[config.mk]
export PLATFORM = ihp-sg13g2
export DESIGN_NAME = z80_dma_arbiter
export DESIGN_NICKNAME = d
export VERILOG_FILES = /design/src/rtl/z80_dma_arbiter.sv
export SDC_FILE = /design/constraint.sdc
export NUM_CORES = 1
export LEC_CHECK = 0
export BUFFER_PORTS_ARGS = -buffer_cell sg13g2_buf_4
export CAP_MARGIN = 10
export CELL_PAD_IN_SITES_DETAIL_PLACEMENT = 2
export CELL_PAD_IN_SITES_GLOBAL_PLACEMENT = 2
export CORE_MARGIN = 20
export CORE_UTILIZATION = 38
export DETAILED_ROUTE_END_ITERATION = 10
export PLACE_DENSITY_LB_ADDON = 0.1
export SLEW_MARGIN = 25
export SYNTH_ARGS = -nofsm -noshare
export SYNTH_HDL_FRONTEND = slang
export SYNTH_SLANG_ARGS = --single-unit
[constraint.sdc]
create_clock -name clk -period 2.8 [get_ports clk]
set_input_delay 0.7 -clock clk [delete_from_list [all_inputs] [get_ports clk]]
set_output_delay 0.7 -clock clk [all_outputs]
set_load 0.005 [all_outputs]
[src/rtl/z80_dma_arbiter.sv]
// z80_dma_arbiter: lets one DMA requester borrow the Z80 bus through the
// BUSRQ/BUSAK handshake. It runs T1/T2/T3 memory cycles with programmable wait
// states, bursts up to MAX_BURST accesses, and then enforces a hold-off so
// the CPU keeps making progress.
module z80_dma_arbiter #(
   parameter int WAIT_CYC    = 1,
   parameter int MAX_BURST   = 4,
   parameter int HOLDOFF     = 8,
   parameter int ACK_TIMEOUT = 64
) (
   input  logic        clk,
   input  logic        rst,
   input  logic        dma_req,
   input  logic        dma_rnw,
   input  logic [15:0] dma_addr,
   input  logic [7:0]  dma_wdata,
   output logic        dma_ack,
   output logic        dma_done,
   output logic        dma_err,
   output logic [7:0]  dma_rdata,
   output logic        busrq_n,
   input  logic        busak_n,
   output logic        bus_oe,
   output logic [15:0] a_out,
   output logic [7:0]  d_out,
   output logic        d_oe,
   input  logic [7:0]  d_in,
   output logic        mreq_n,
   output logic        rd_n,
   output logic        wr_n
);

   localparam int HW = $clog2(HOLDOFF + 1);
   localparam int TW = $clog2(ACK_TIMEOUT + 1);
   localparam int BW = $clog2(MAX_BURST + 1);
   localparam int WW = 4;

   typedef enum logic [2:0] {
      S_IDLE, S_ACQ, S_ABORT, S_T1, S_T2, S_T3, S_REL
   } state_t;

   state_t         state_reg, state_next;
   logic           busak_s1_reg, busak_s_reg;
   logic [HW-1:0]  hold_reg;
   logic [TW-1:0]  to_reg;
   logic [BW-1:0]  burst_reg;
   logic [WW-1:0]  wait_reg;
   logic           rnw_reg;
   logic [15:0]    addr_reg;
   logic [7:0]     wdata_reg;
   logic [7:0]     rdata_reg;
   logic           done_reg;
   logic           dhold_reg;

   // State register, BUSAK synchroniser, counters and the access latches
   always_ff @(posedge clk) begin
      if (rst) begin
         state_reg    <= S_IDLE;
         busak_s1_reg <= 1'b1;
         busak_s_reg  <= 1'b1;
         hold_reg     <= '0;
         to_reg       <= '0;
         burst_reg    <= '0;
         wait_reg     <= '0;
         rnw_reg      <= 1'b1;
         addr_reg     <= '0;
         wdata_reg    <= '0;
         rdata_reg    <= '0;
         done_reg     <= 1'b0;
         dhold_reg    <= 1'b0;
      end else begin
         busak_s1_reg <= busak_n;
         busak_s_reg  <= busak_s1_reg;
         state_reg    <= state_next;
         // dma_done for an access lands on the cycle after its T3
         done_reg     <= (state_reg == S_T3);
         // Write data stays driven for one cycle after wr_n rises
         dhold_reg    <= (state_reg == S_T3) && !rnw_reg;
         if ((state_reg == S_REL && state_next == S_IDLE) || state_reg == S_ABORT)
            hold_reg <= HW'(HOLDOFF);
         else if (hold_reg != '0)
            hold_reg <= hold_reg - 1'b1;
         to_reg   <= (state_reg == S_ACQ) ? to_reg + 1'b1 : '0;
         wait_reg <= (state_reg == S_T2) ? wait_reg + 1'b1 : '0;
         if (state_reg == S_ACQ)
            burst_reg <= '0;
         else if (state_reg == S_T3 && state_next == S_T1)
            burst_reg <= burst_reg + 1'b1;
         // The requester holds its request stable until dma_ack, so latch on T1 entry
         if (state_next == S_T1) begin
            rnw_reg   <= dma_rnw;
            addr_reg  <= dma_addr;
            wdata_reg <= dma_wdata;
         end
         if (state_reg == S_T3 && rnw_reg)
            rdata_reg <= d_in;
      end
   end

   // Next-state decode and bus/requester outputs
   always_comb begin
      state_next = state_reg;
      busrq_n    = 1'b1;
      bus_oe     = 1'b0;
      mreq_n     = 1'b1;
      rd_n       = 1'b1;
      wr_n       = 1'b1;
      dma_ack    = 1'b0;
      dma_err    = 1'b0;
      case (state_reg)
         S_IDLE: begin
            // busak_s must be high too, so a late BUSAK after an abort is waited out
            if (dma_req && hold_reg == '0 && busak_s_reg)
               state_next = S_ACQ;
         end
         S_ACQ: begin
            busrq_n = 1'b0;
            if (!busak_s_reg)
               state_next = dma_req ? S_T1 : S_REL;
            else if (to_reg == TW'(ACK_TIMEOUT - 1))
               state_next = S_ABORT;
         end
         S_ABORT: begin
            dma_ack    = 1'b1;
            dma_err    = 1'b1;
            state_next = S_IDLE;
         end
         S_T1: begin
            busrq_n    = 1'b0;
            bus_oe     = 1'b1;
            dma_ack    = 1'b1;
            state_next = S_T2;
         end
         S_T2: begin
            busrq_n = 1'b0;
            bus_oe  = 1'b1;
            mreq_n  = 1'b0;
            rd_n    = !rnw_reg;
            wr_n    = rnw_reg;
            if (wait_reg == WW'(WAIT_CYC))
               state_next = S_T3;
         end
         S_T3: begin
            busrq_n = 1'b0;
            bus_oe  = 1'b1;
            mreq_n  = 1'b0;
            rd_n    = !rnw_reg;
            wr_n    = rnw_reg;
            if (dma_req && burst_reg < BW'(MAX_BURST - 1))
               state_next = S_T1;
            else
               state_next = S_REL;
         end
         S_REL: begin
            if (busak_s_reg)
               state_next = S_IDLE;
         end
         default: state_next = S_IDLE;
      endcase
      dma_done  = done_reg || (state_reg == S_ABORT);
      dma_rdata = rdata_reg;
      d_oe      = (bus_oe && !rnw_reg) || dhold_reg;
      a_out     = bus_oe ? addr_reg : 16'h0000;
      d_out     = d_oe ? wdata_reg : 8'h00;
   end

endmodule

# After elaboration in Yosys (flattened, before gate mapping)
# Cells that the tools add are included.
# totals
ff_bits	58
input_bits	37
output_inout_bits	41
elab_cells	74
# op_classes
add_sub_neg	4
magnitude_cmp	1
eq_ne	9
n_mux	19
bitwise	2
n_reduce_logical	25
# op_table
operator	n
two-way mux 3 bit	7
one-hot mux 3 bit (6 select lines)	1
two-way mux 16 bit	1
OR reduction 2 bit	6
equality test 3 x 2 -> 1 bit (second input constant)	3
equality test 3 bit (second input constant)	3
logical AND 1 bit	8
two-way mux 4 bit	2
two-way mux 8 bit	1
adder 7 x 1 -> 7 bit (second input constant)	1
equality test 7 x 6 -> 1 bit (second input constant)	1
two-way mux 1 bit	7
zero test 3 bit	2
adder 4 x 1 -> 4 bit (second input constant)	1
equality test 4 x 1 -> 1 bit (second input constant)	1
zero test 4 bit	1
nonzero test 4 bit	1
OR reduction 4 bit	1
subtractor 4 x 1 -> 4 bit (second input constant)	1
adder 3 x 1 -> 3 bit (second input constant)	1
equality test 3 x 1 -> 1 bit (second input constant)	1
logical OR 1 bit	3
< comparator 3 x 2 -> 1 bit (second input constant)	1
OR reduction 3 bit	1
other kinds (3)	4

# Logic depth before layout (Yosys ltp)
# Gate-level depths: netlist (run 1).
# logic_depth
ltp_word	9
depth_mapped	8
depth_no_buf	5

# Worst setup path after synthesis (run 1)
# No wires, ideal clock.
# synth_path
kind	input port to flip-flop
startpoint	in dma_req
endpoint	reg addr_reg[0]
setup_ns	0.122
arrival_ns	1.439
t_required_ns	2.678
setup_slack_ns	1.239
path_stages	7
path_buffers	2
path_cell_list	nor2b_1 -> nand4_1 -> nand4_1 -> nor2b_2 -> buf_8 -> buf_16 -> mux2_1
# synth_via
elab_chain_len	5
word_cells_on_any_way	9
cone_classes	1 x eq/ne; 5 x mux; 3 x reduce/logical
# synth_rtl
item	line	source
start: declaration	13	input logic dma_req,
logical AND 1 bit (2 in series)	113	if (dma_req && hold_reg == '0 && busak_s_reg)
two-way mux 3 bit	113	
one-hot mux 3 bit (6 select lines) *	110	case (state_reg)
equality test 3 x 2 -> 1 bit *	90	if (state_next == S_T1) begin
end signal: assignment	92	addr_reg <= dma_addr;
end: declaration	49	logic [15:0] addr_reg;
# Every way passes the cells marked *; elsewhere a longest branch is shown, timed or not.
# A chain may end at the register's enable or synchronous reset.

# Final worst setup path (run 1)
# layout_path
startpoint	reg state_reg[2]
endpoint	out a_out[11]
# layout_via
elab_chain_len	4
word_cells_on_any_way	6
cone_classes	3 x eq/ne; 2 x mux; 1 x reduce/logical
# layout_rtl
item	line	source
start: declaration	42	state_t state_reg, state_next;
start signal: assignment	74	state_reg <= state_next;
equality test 3 bit / equality test 3 x 2 -> 1 bit (equally long branches)	110	
OR reduction 3 bit (no source line) *	n/a	
two-way mux 1 bit *	110	
two-way mux 16 bit *	163	a_out = bus_oe ? addr_reg : 16'h0000;
end: declaration	24	output logic [15:0] a_out,
# Marks and branches as above.

==> reports/results.txt, run 1 <==
placed inst area -> 0.00685 mm2
sw power -> 296 uW
internal power -> 1.62 mW
critical path type -> reg2out
Comb pwr share -> 0.051
RSZ-0062 raised after global routing -> no
Startpoint Class -> flop
Starting Density -> 0.401
highest clock rate -> 439 MHz
fillers -> 832
CP Data Required Time -> 2100 ps
Die Area -> 0.0254 mm2
wire per inst -> 24.5 um
clock share of power -> 0.357
# diodes -> 0
Final Wtd Congestion -> 0.555
Setup Buffers After CTS -> 0
max-slew violation count -> 0
share of layout cells above drive strength 1 -> 0.228
CTS-repair resized insts -> 0
DR DRC count -> 0
failing checks -> fanout limit
largest net degree at the start of global routing -> 17
CTS max path bufs -> 2
hold-fix buffer count after cts -> 0
# IOs -> 78
register area -> 0.00284 mm2
Area Overhead vs Synth -> 34.4%
ranking of synthesized cells by area -> dfrbpq_1 (52%), nor2b_1 (11%), mux2_1 (6.7%)
final hold vios -> 0
share of the synthesized area in the top cell type -> 0.525
die height -> 159 um
Reg power frac -> 0.592
clock tree sinks -> 58
IO Port Bufs -> 77
core area -> 0.0135 mm2
status -> finished, violations left
CTS tree -> done
clk slew on worst S/H paths -> 30 ps
Hold WS -> 284 ps
TNS Setup -> 0 ps
Hold Path Class -> reg2reg
simple-gate share of the synthesized area -> 0.265
Power Density -> 263 mW/mm2
Post-Syn Instances -> 305
critical path fanouts, max -> 8
Top FF cell, synth -> dfrbpq_1
Post-DP HPWL -> 8.99 mm
max-fanout violation count -> 1
max cap viols -> 0
Metal3 Wirelength -> 4.94 mm
Largest register FFs -> 16
Worst-Skew Late Latency -> 340 ps
cell total after placement -> 442
vias post-DR -> 2345
Power, Total -> 1.91 mW
post-place setup slack -> 690 ps
Peak supply drop -> 2370 uV
Util after Layout -> 0.539
syn_area_per_cell -> 17.7 um2
Cell Chain, Critical Path -> nor2b_1 > a21o_1 > buf_1 > buf_1 > and2_1 > buf_4
yosys warns -> 1
Setup-failing EPs final -> 0
Layout Nets -> 498
Critical Path Slowest Stage Cell -> dfrbpq_1
vias in the first global route -> 2722
antenna violations before repair -> 0
Vias/cell -> 5.04
Worst Clk Skew -> 7.90 ps
Root Driver -> buf_4
H-Tree Depth -> 4
crit-path most repeated cell -> buf_1
post-synthesis xor/xnor area fraction -> 0.0241
Routed Antenna Nets -> 0
mux share of post-synthesis cell area -> 0.0855
Iter 0 DRT Violations -> 120
crit path DAT -> 1580 ps
area of the multi-input gates -> 0.00228 mm2
Overflow after GRT -> 0
area leader, netlist -> dfrbpq_1
Sw Share -> 0.155
Pre-Repair DR Iteration Count -> 4
num rows -> 30
die width -> 159 um
max_slew headroom -> 0.853
first-pass GRT wire length -> 18.4 mm
overall routed net length -> 11.4 mm
Metal4 routed WL -> 21 um
final instance area -> 0.00728 mm2
CP endpoint kind -> output port
Synth Cell Area -> 0.00541 mm2
Distinct cells, synth -> 32
min Tclk post-route -> 2280 ps
num tapcells -> 0
worst-margin pin slew -> 367 ps
compound-gate portion of the synthesized area -> 0.0479
leakage -> 424 nW
sequential area share after synthesis -> 0.525
largest family of logic cells by synthesized area -> simple AND/OR/NAND/NOR gates
All-Layer GR Usage -> 0.0650
register bit total from synthesis -> 58
Non-Filler Instances -> 465
Crit path largest cell delay -> 250 ps
DRT Metal2 WL -> 6.45 mm
final worst path period share -> 0.814
final worst slack -> 521 ps
Num CTS Buffers -> 17
==> worst max-delay path: cells and delay by family (launching register included) <==
| family | cells | cell delay (ps) |
|---|---|---|
| DFF | 1 | 250 |
| AOI/OAI and AO/OA | 1 | 200 |
| buffers and inverters | 3 | 440 |
| and+or+nand+nor | 2 | 350 |
==> path summary, 6_finish.rpt <==
kind                startpoint           end  slack [ps]  depth (start not counted)
hold / removal    busak_s1_reg   busak_s_reg         280                          1
setup / recovery  state_reg[2]     a_out[11]         520                          6
setup reg to reg  state_reg[2]  wdata_reg[5]        1090                          8
hold reg to reg   busak_s1_reg   busak_s_reg         280                          1
==> layout make-up <==
class                           count  area share
Clock buffer                       17      0.0539
Sequential cell                    58       0.391
Timing Repair Buffer               97       0.174
Multi-Input combinational cell    222       0.314
Tie cell                           58      0.0579
Inverter                            7     0.00549
Clock inverter                      6     0.00449
==> cell usage after synthesis (3+ instances only) <==
library cell and count:
nor2b_1 63, dfrbpq_1 58, nand2_1 25, mux2_1 20
and2_1 19, nor2_1 19, a21oi_1 17, buf_1 9
inv_1 6, nor3_1 6, o21ai_1 6, xor2_1 6
mux2_2 5, nand2b_1 5, nand3_1 5, nand4_1 5
or2_1 5, buf_2 4, nand3b_1 3, xnor2_1 3
==> layout by cell type, fill, tap and decap left out, drive strengths merged <==
cell type  instances
dfrbpq            58
o21ai              6
nand3b             3
nor4               1
buf              114
inv               13
mux2              25
a21o               2
nand2             25
or3                2
nand2b             6
and2              19
nor3               6
nor2              20
a22oi              1
or2                5
nor2b             64
tiehi             58
xor2               6
a21oi             18
xnor2              3
nand3              5
nand4              5
==> power groups by stage <==
stage	Clock [mW]	Combinational, mW	Sequential [mW]
final	0.683	0.0975	1.13
after global routing	0.732	0.108	1.13
after CTS	0.699	0.0972	1.13
after detailed placement	0	0.0965	1.14
after global placement	0	0.0943	1.14
after floorplan	0	0.0570	1.14
==> layer usage <==
metal / GRT usage / vias to the layer above / part of all wire
Metal1: - / 1300 / -
Metal2: 0.170 / 1041 / 0.57
Metal3: 0.0981 / 4 / 0.43
Metal4: 0 / 0 / 0.0018
Metal5: 0 / - / 0
==> cell families after synthesis <==
group / after synthesis
compound gates: 27
xor+xnor: 9
buf+inv: 24
flops: 58
mux: 25
other cells: 1
simple gates: 161
Note: power is estimated with default switching activity, not from simulation.
==> run 2, diff against run 1 <==
--- a/config.mk
+++ b/config.mk
@@ -10,7 +10,7 @@
 export CELL_PAD_IN_SITES_DETAIL_PLACEMENT = 2
 export CELL_PAD_IN_SITES_GLOBAL_PLACEMENT = 2
 export CORE_MARGIN = 20
-export CORE_UTILIZATION = 38
+export CORE_UTILIZATION = 36
 export DETAILED_ROUTE_END_ITERATION = 10
 export PLACE_DENSITY_LB_ADDON = 0.1
 export SLEW_MARGIN = 25
==> constraint.sdc (replaced) <==
create_clock -name clk -period 2.2 [get_ports clk]
set_input_delay 0.55 -clock clk [delete_from_list [all_inputs] [get_ports clk]]
set_output_delay 0.55 -clock clk [all_outputs]
set_load 0.005 [all_outputs]
==> run 2 against run 1 <==
The run still ends with fanout limit unresolved. Combinational power rose by 28%. Critical path depth did not move. Largest cell class unchanged. Register-to-register slack got worse by 460 ps.
==> reports/results.txt, run 2 (synthesized netlist as in run 1, its figures left out) <==
status -> finished, violations left
failing checks -> fanout limit
RSZ-0062 raised after global routing -> no
max-slew violation count -> 0 (unchanged)
vias post-DR -> 2310 (-1.5%)
Util after Layout -> 0.509 (-0.0299)
Num CTS Buffers -> 17 (unchanged)
Final Wtd Congestion -> 0.531 (-4.3%)
highest clock rate -> 498 MHz
final worst slack -> 191 ps (-330 ps)
Power Density -> 333 mW/mm2 (+27%)
critical path type -> reg2out
max-fanout violation count -> 1 (unchanged)
Hold Path Class -> reg2reg
antenna violations before repair -> 0 (unchanged)
leakage -> 471 nW (+11%)
most common library cell in the layout ignoring fill and taps -> buf_4
critical path fanouts, max -> 8 (unchanged)
Setup Buffers After CTS -> 0 (unchanged)
vias in the first global route -> 2657 (-2.4%)
Worst Clk Skew -> 8.74 ps (+0.843 ps)
CTS-repair resized insts -> 0 (unchanged)
post-place setup slack -> 368 ps (-322 ps)
DR DRC count -> 0 (unchanged)
min Tclk post-route -> 2010 ps
clk slew on worst S/H paths -> 30 ps (about the same)
IO Port Bufs -> 77 (unchanged)
Largest register FFs -> 16 (unchanged)
# IOs -> 78 (unchanged)
Routed Antenna Nets -> 0 (unchanged)
CP Data Required Time -> 1650 ps (-450 ps)
top sig layer -> Metal4
H-Tree Depth -> 4 (unchanged)
DRT Metal2 WL -> 6.22 mm (-3.5%)
clock tree sinks -> 58 (unchanged)
Iter 0 DRT Violations -> 65 (-46%)
die width -> 163 um (+2.1%)
Non-Filler Instances -> 468 (+0.65%)
CTS max path bufs -> 2 (unchanged)
Starting Density -> 0.377 (-0.0236)
Metal3 Wirelength -> 4.88 mm (-1.3%)
worst-margin pin slew -> 339 ps (-28.4 ps)
sw power -> 376 uW (+27%)
max cap viols -> 0 (unchanged)
final hold vios -> 0 (unchanged)
Startpoint Class -> flop
commonest non-fill, non-tap cells in the layout -> buf_4 (78), nor2b_1 (62), dfrbpq_1 (58), tiehi (58), nand2_1 (25)
cell total after placement -> 445 (+0.68%)
Setup-failing EPs final -> 0 (unchanged)
Metal4 routed WL -> 52 um (+150%)
All-Layer GR Usage -> 0.0604 (-0.00458)
Peak supply drop -> 6920 uV (+190%)
overall routed net length -> 11.2 mm (-2.3%)
num tapcells -> 0 (unchanged)
internal power -> 2.06 mW (+27%)
wire per inst -> 23.8 um (-2.9%)
R2R cell count -> 7 (-1)
Pre-Repair DR Iteration Count -> 4 (unchanged)
largest net degree at the start of global routing -> 17 (unchanged)
core area -> 0.0143 mm2 (+6.3%)
max_slew headroom -> 0.865 (+0.0113)
Hold WS -> 280 ps (-4.32 ps)
Sw Share -> 0.155 (-0.000263)
hold depth -> 2 (+1)
CP endpoint kind -> output port
Overflow after GRT -> 0 (unchanged)
setup slack, reg-to-reg -> 630 ps (-460 ps)
first-pass GRT wire length -> 17.6 mm (-4.4%)
num rows -> 31 (+3.3%)
hold-fix buffer count after cts -> 0 (unchanged)
final worst path period share -> 0.913
die height -> 163 um (+2.1%)
hold path startpoint -> burst_reg[2]
Die Area -> 0.0264 mm2 (+4.1%)
Root Driver -> buf_4
Reg power frac -> 0.592 (about the same)
Worst-Skew Late Latency -> 330 ps (about the same)
CTS tree -> done
Post-DP HPWL -> 8.94 mm (-0.58%)
# diodes -> 0 (unchanged)
Layout Nets -> 501 (+0.60%)
clock share of power -> 0.357 (about the same)
share of layout cells above drive strength 1 -> 0.229 (+0.000675)
Hold EP -> burst_reg[2]
Comb pwr share -> 0.051 (about the same)
worst r2r src -> state_reg[0]
TNS Setup -> 0 ps (unchanged)
Area Overhead vs Synth -> 34.9%
crit path DAT -> 1460 ps (-120 ps)
Vias/cell -> 4.94 (-2.1%)
r2r endpoint -> addr_reg[14]
[run 2: cell types whose count changed in the layout (fill, tap and decap cells not counted), sizes merged]
| cell | before | now |
|---|---|---|
| buf | 114 | 117 |
[run 2: per-stage QoR]
| stage | total power, mW | area [um2] |
|---|---|---|
| 5_1_grt | 2.52 | 7300 |
| 6_report | 2.43 | 7300 |
| 2_1_floorplan | 1.52 | 5830 |
| 3_3_place_gp | 1.58 | 6870 |
| 4_1_cts | 2.46 | 7300 |
| 3_5_place_dp | 1.58 | 6870 |
[run 2: area by class of cell]
cell class / count / area, um2
Sequential cell: 58 / 2840
Inverter: 7 / 39.9
Clock inverter: 6 / 32.7
Clock buffer: 17 / 392
Timing Repair Buffer: 100 / 1280
Tie cell: 58 / 421
Multi-Input combinational cell: 222 / 2290
Fill cell: 930 / 7040
[run 2: routing by layer]
| metal | GRT usage | vias up |
|---|---|---|
| Metal4 | 0 | 0 |
| Metal1 | - | 1299 |
| Metal3 | 0.0955 | 6 |
| Metal5 | 0 | - |
| Metal2 | 0.153 | 1005 |
[run 2: worst max path at each step]
stage,from,endpoint,slack [ps],cells past startpoint
after floorplan,dma_req,addr_reg[0],790,7
after global placement,dma_req,addr_reg[9],430,7
after detailed placement,state_reg[2],a_out[10],370,6
after CTS,state_reg[2],a_out[10],10,6
after global routing,state_reg[2],a_out[12],40,6
final,state_reg[2],a_out[12],190,6
[run 2: worst max-delay path, cell delays in order, from the launching register on]
cell and delay [ps]:
dfrbpq_1 250, nor2b_2 190, a21o_2 160, buf_1 140, buf_1 170, and2_1 130, buf_4 90
[run 2: power by group through the flow]
stage / combinational, mW / clock, mW / sequential (mW)
final: 0.125 / 0.867 / 1.44
after global routing: 0.139 / 0.937 / 1.44
after CTS: 0.125 / 0.892 / 1.44
after detailed placement: 0.124 / 0 / 1.45
after global placement: 0.122 / 0 / 1.45
after floorplan: 0.0725 / 0 / 1.45
==> run 3, diff against run 2 <==
--- a/config.mk
+++ b/config.mk
@@ -5,12 +5,13 @@
 export SDC_FILE = /design/constraint.sdc
 export NUM_CORES = 1
 export LEC_CHECK = 0
+export ABC_AREA = 1
 export BUFFER_PORTS_ARGS = -buffer_cell sg13g2_buf_4
 export CAP_MARGIN = 10
 export CELL_PAD_IN_SITES_DETAIL_PLACEMENT = 2
 export CELL_PAD_IN_SITES_GLOBAL_PLACEMENT = 2
 export CORE_MARGIN = 20
-export CORE_UTILIZATION = 36
+export CORE_UTILIZATION = 33
 export DETAILED_ROUTE_END_ITERATION = 10
 export PLACE_DENSITY_LB_ADDON = 0.1
 export SLEW_MARGIN = 25
==> run 3 against run 2 <==
The flow still finishes with violations (fanout limit). Sequential cell count is the same. Setup slack lost 52 ps. Worst hold slack lost 14 ps. Die area grew 6.3%. Total power grew 8.4%. Global-route usage grew 0.33 points. Largest cell class unchanged. Clock power grew 0.6%. Sequential share of layout area shrank 0.40 points. Clock skew is essentially flat. Fmax shrank 2.5%. Routed wire length grew 11%. Register-to-register slack lost 180 ps.
==> reports/results.txt, run 3 <==
mux share of post-synthesis cell area -> 0 (-0.0855)
most common library cell in the layout ignoring fill and taps -> inv_1
All-Layer GR Usage -> 0.0637 (+0.00329)
Reg power frac -> 0.569 (-0.023)
overall routed net length -> 12.4 mm (+11%)
vias post-DR -> 2682 (+16%)
max-slew violation count -> 0 (unchanged)
top-count cell post-synth -> inv_1
simple-gate share of the synthesized area -> 0.313 (+0.0486)
Iter 0 DRT Violations -> 71 (+9.2%)
Post-synth top cells -> inv_1 (79), nand2_1 (69), dfrbpq_1 (58), nor2_1 (50), nand3_1 (33)
Largest register FFs -> 16 (unchanged)
largest family of logic cells by synthesized area -> simple AND/OR/NAND/NOR gates
syn_area_per_cell -> 14.0 um2 (-21%)
Cell Chain, Critical Path -> inv_1 > nor2_2 > inv_1 > o21ai_1 > nor2_2 > buf_1 > buf_1 > buf_1 > nor2_1 > buf_4
worst-margin pin slew -> 468 ps (+129 ps)
clock tree sinks -> 58 (unchanged)
wire per inst -> 22.4 um (-5.8%)
GR Util Metal3 -> 0.0977 (+0.00215)
Distinct cells, synth -> 25 (-22%)
Top FF cell, synth -> dfrbpq_1
max_slew headroom -> 0.813 (-0.0514)
# IOs -> 78 (unchanged)
max-fanout violation count -> 1 (unchanged)
CTS max path bufs -> 2 (unchanged)
critical path fanouts, max -> 5 (-3)
sw power -> 492 uW (+31%)
ranking of synthesized cells by area -> dfrbpq_1 (53%), nand2_1 (9.3%), inv_1 (8.0%)
first-pass GRT wire length -> 20.1 mm (+14%)
internal power -> 2.14 mW (+4.3%)
Power Density -> 357 mW/mm2 (+7.2%)
num rows -> 33 (+6.5%)
yosys warns -> 1 (unchanged)
Layout Nets -> 586 (+17%)
Comb pwr share -> 0.101 (+0.050)
clock share of power -> 0.331 (-0.026)
post-synthesis xor/xnor area fraction -> 0.00540 (-0.0187)
Synth Cell Area -> 0.00538 mm2 (-0.64%)
Root Driver -> buf_4
Die Area -> 0.0281 mm2 (+6.3%)
Worst Clk Skew -> 9.01 ps (+0.267 ps)
worst path bufs/invs -> 6 (+3)
Num CTS Buffers -> 17 (unchanged)
Hold Path Class -> reg2reg
antenna violations before repair -> 0 (unchanged)
clk slew on worst S/H paths -> 30 ps (about the same)
compound-gate portion of the synthesized area -> 0.0439 (-0.00407)
final instance area -> 0.00738 mm2 (+1.1%)
Pre-Repair DR Iteration Count -> 4 (unchanged)
core area -> 0.0159 mm2 (+11%)
# diodes -> 0 (unchanged)
fillers -> 1088 (+17%)
CTS tree -> done
IO Port Bufs -> 77 (unchanged)
highest clock rate -> 485 MHz (-2.5%)
Post-Syn Instances -> 385 (+26%)
Post-DP HPWL -> 10.1 mm (+13%)
setup slack, reg-to-reg -> 450 ps (-180 ps)
Starting Density -> 0.339 (-0.0384)
share of layout cells above drive strength 1 -> 0.193 (-0.0351)
Routed Antenna Nets -> 0 (unchanged)
Crit path largest cell delay -> 220 ps (-30 ps)
Sw Share -> 0.187 (+0.0322)
largest net degree at the start of global routing -> 17 (unchanged)
placed inst area -> 0.00691 mm2 (+0.58%)
Setup-failing EPs final -> 0 (unchanged)
die width -> 168 um (+3.1%)
H-Tree Depth -> 4 (unchanged)
min Tclk post-route -> 2060 ps (+52.4 ps)
CP Data Required Time -> 1650 ps (about the same)
crit-path most repeated cell -> buf_1
CP endpoint kind -> output port
area of the multi-input gates -> 0.00196 mm2 (-14%)
failing checks -> fanout limit
final hold vios -> 0 (unchanged)
vias in the first global route -> 3072 (+16%)
grt peak-use layer -> Metal2
hold-fix buffer count after cts -> 0 (unchanged)
share of the synthesized area in the top cell type -> 0.528 (+0.00336)
leakage -> 554 nW (+18%)
Startpoint Class -> flop
crit path DAT -> 1510 ps (+50 ps)
register area -> 0.00284 mm2 (about the same)
Final Wtd Congestion -> 0.525 (-1.1%)
area leader, netlist -> dfrbpq_1
Area Overhead vs Synth -> 37.2%
GR Layer Usage Metal4 -> 0 (unchanged)
final worst path period share -> 0.937 (+0.0238)
CP top delay family -> buffers and inverters
critical path type -> reg2out
Critical Path Slowest Stage Cell -> dfrbpq_1
Overflow after GRT -> 0 (unchanged)
commonest non-fill, non-tap cells in the layout -> inv_1 (85), buf_4 (79), nand2_1 (69)
sequential area share after synthesis -> 0.528 (+0.00336)
Peak supply drop -> 6460 uV (-6.6%)
register bit total from synthesis -> 58 (unchanged)
Worst-Skew Late Latency -> 340 ps (about the same)
GR Util Metal2 -> 0.165 (+0.0123)
status -> finished, violations left
Util after Layout -> 0.465 (-0.0439)
max cap viols -> 0 (unchanged)
num tapcells -> 0 (unchanged)
Vias/cell -> 4.85 (-1.7%)
die height -> 168 um (+3.1%)
DR DRC count -> 0 (unchanged)
## run 3: kinds of logic (layout without fill, tap and decap cells)
group / count (synthesis) / after routing
AO/OA/AOI/OAI: 25 / 25
XOR/XNOR: 2 / 2
buffers and inverters: 92 / 203
flip-flops: 58 / 58
other: 1 / 58
AND/OR/NAND/NOR: 207 / 207
## run 3: worst reg2reg max path: cells and delay by family, from the launching register on
kind | cells | stage delay (ps)
buf+inv | 4 | 470
flops | 1 | 220
simple gates | 6 | 950
## run 3: repair_timing
action,CTS,global route
setup endpoints to repair,15,15
pin swaps,0,2
setup buffers,0,3
resized for setup,1,6
## run 3: stage by stage
step / hold slack, ps / std cells / total power [mW] / setup TNS, ps / worst slack [ps]
2_1_floorplan: 253 / 442 / 1.67 / 0 / 667
5_1_grt: 286 / 553 / 2.75 / -20.4 / -13.1
3_3_place_gp: 255 / 527 / 1.77 / 0 / 402
6_report: 266 / 553 / 2.64 / 0 / 139
4_1_cts: 268 / 550 / 2.66 / 0 / 7.32
3_5_place_dp: 259 / 527 / 1.78 / 0 / 291
## run 3: cell type report
cell class,instances,share of cell area
Sequential cell,58,0.385
Inverter,79,0.0583
Timing Repair Buffer,101,0.176
Clock buffer,17,0.0531
Tie cell,58,0.0570
Clock inverter,6,0.00442
Multi-Input combinational cell,234,0.266
## run 3: per-layer routing
metal   wire length, um  share of wire  vias to the layer above
Metal5                0              0                        -
Metal4               32         0.0026                        0
Metal3             5280           0.43                        8
Metal2             7100           0.57                     1192
Metal1                -              -                     1482
## run 3: worst paths after layout
check	start	to	cells after the start
worst min register to register	busak_s1_reg	busak_s_reg	1
worst max-delay path	state_reg[1]	a_out[0]	10
worst max register to register	state_reg[2]	addr_reg[12]	10
worst min-delay path	busak_s1_reg	busak_s_reg	1
## run 3: power by group through the flow
stage / combinational [mW] / clock [mW] / sequential [mW]
6_report: 0.265 / 0.872 / 1.50
5_1_grt: 0.303 / 0.945 / 1.50
4_1_cts: 0.266 / 0.897 / 1.50
3_5_place_dp: 0.263 / 0 / 1.51
3_3_place_gp: 0.257 / 0 / 1.51
2_1_floorplan: 0.164 / 0 / 1.51
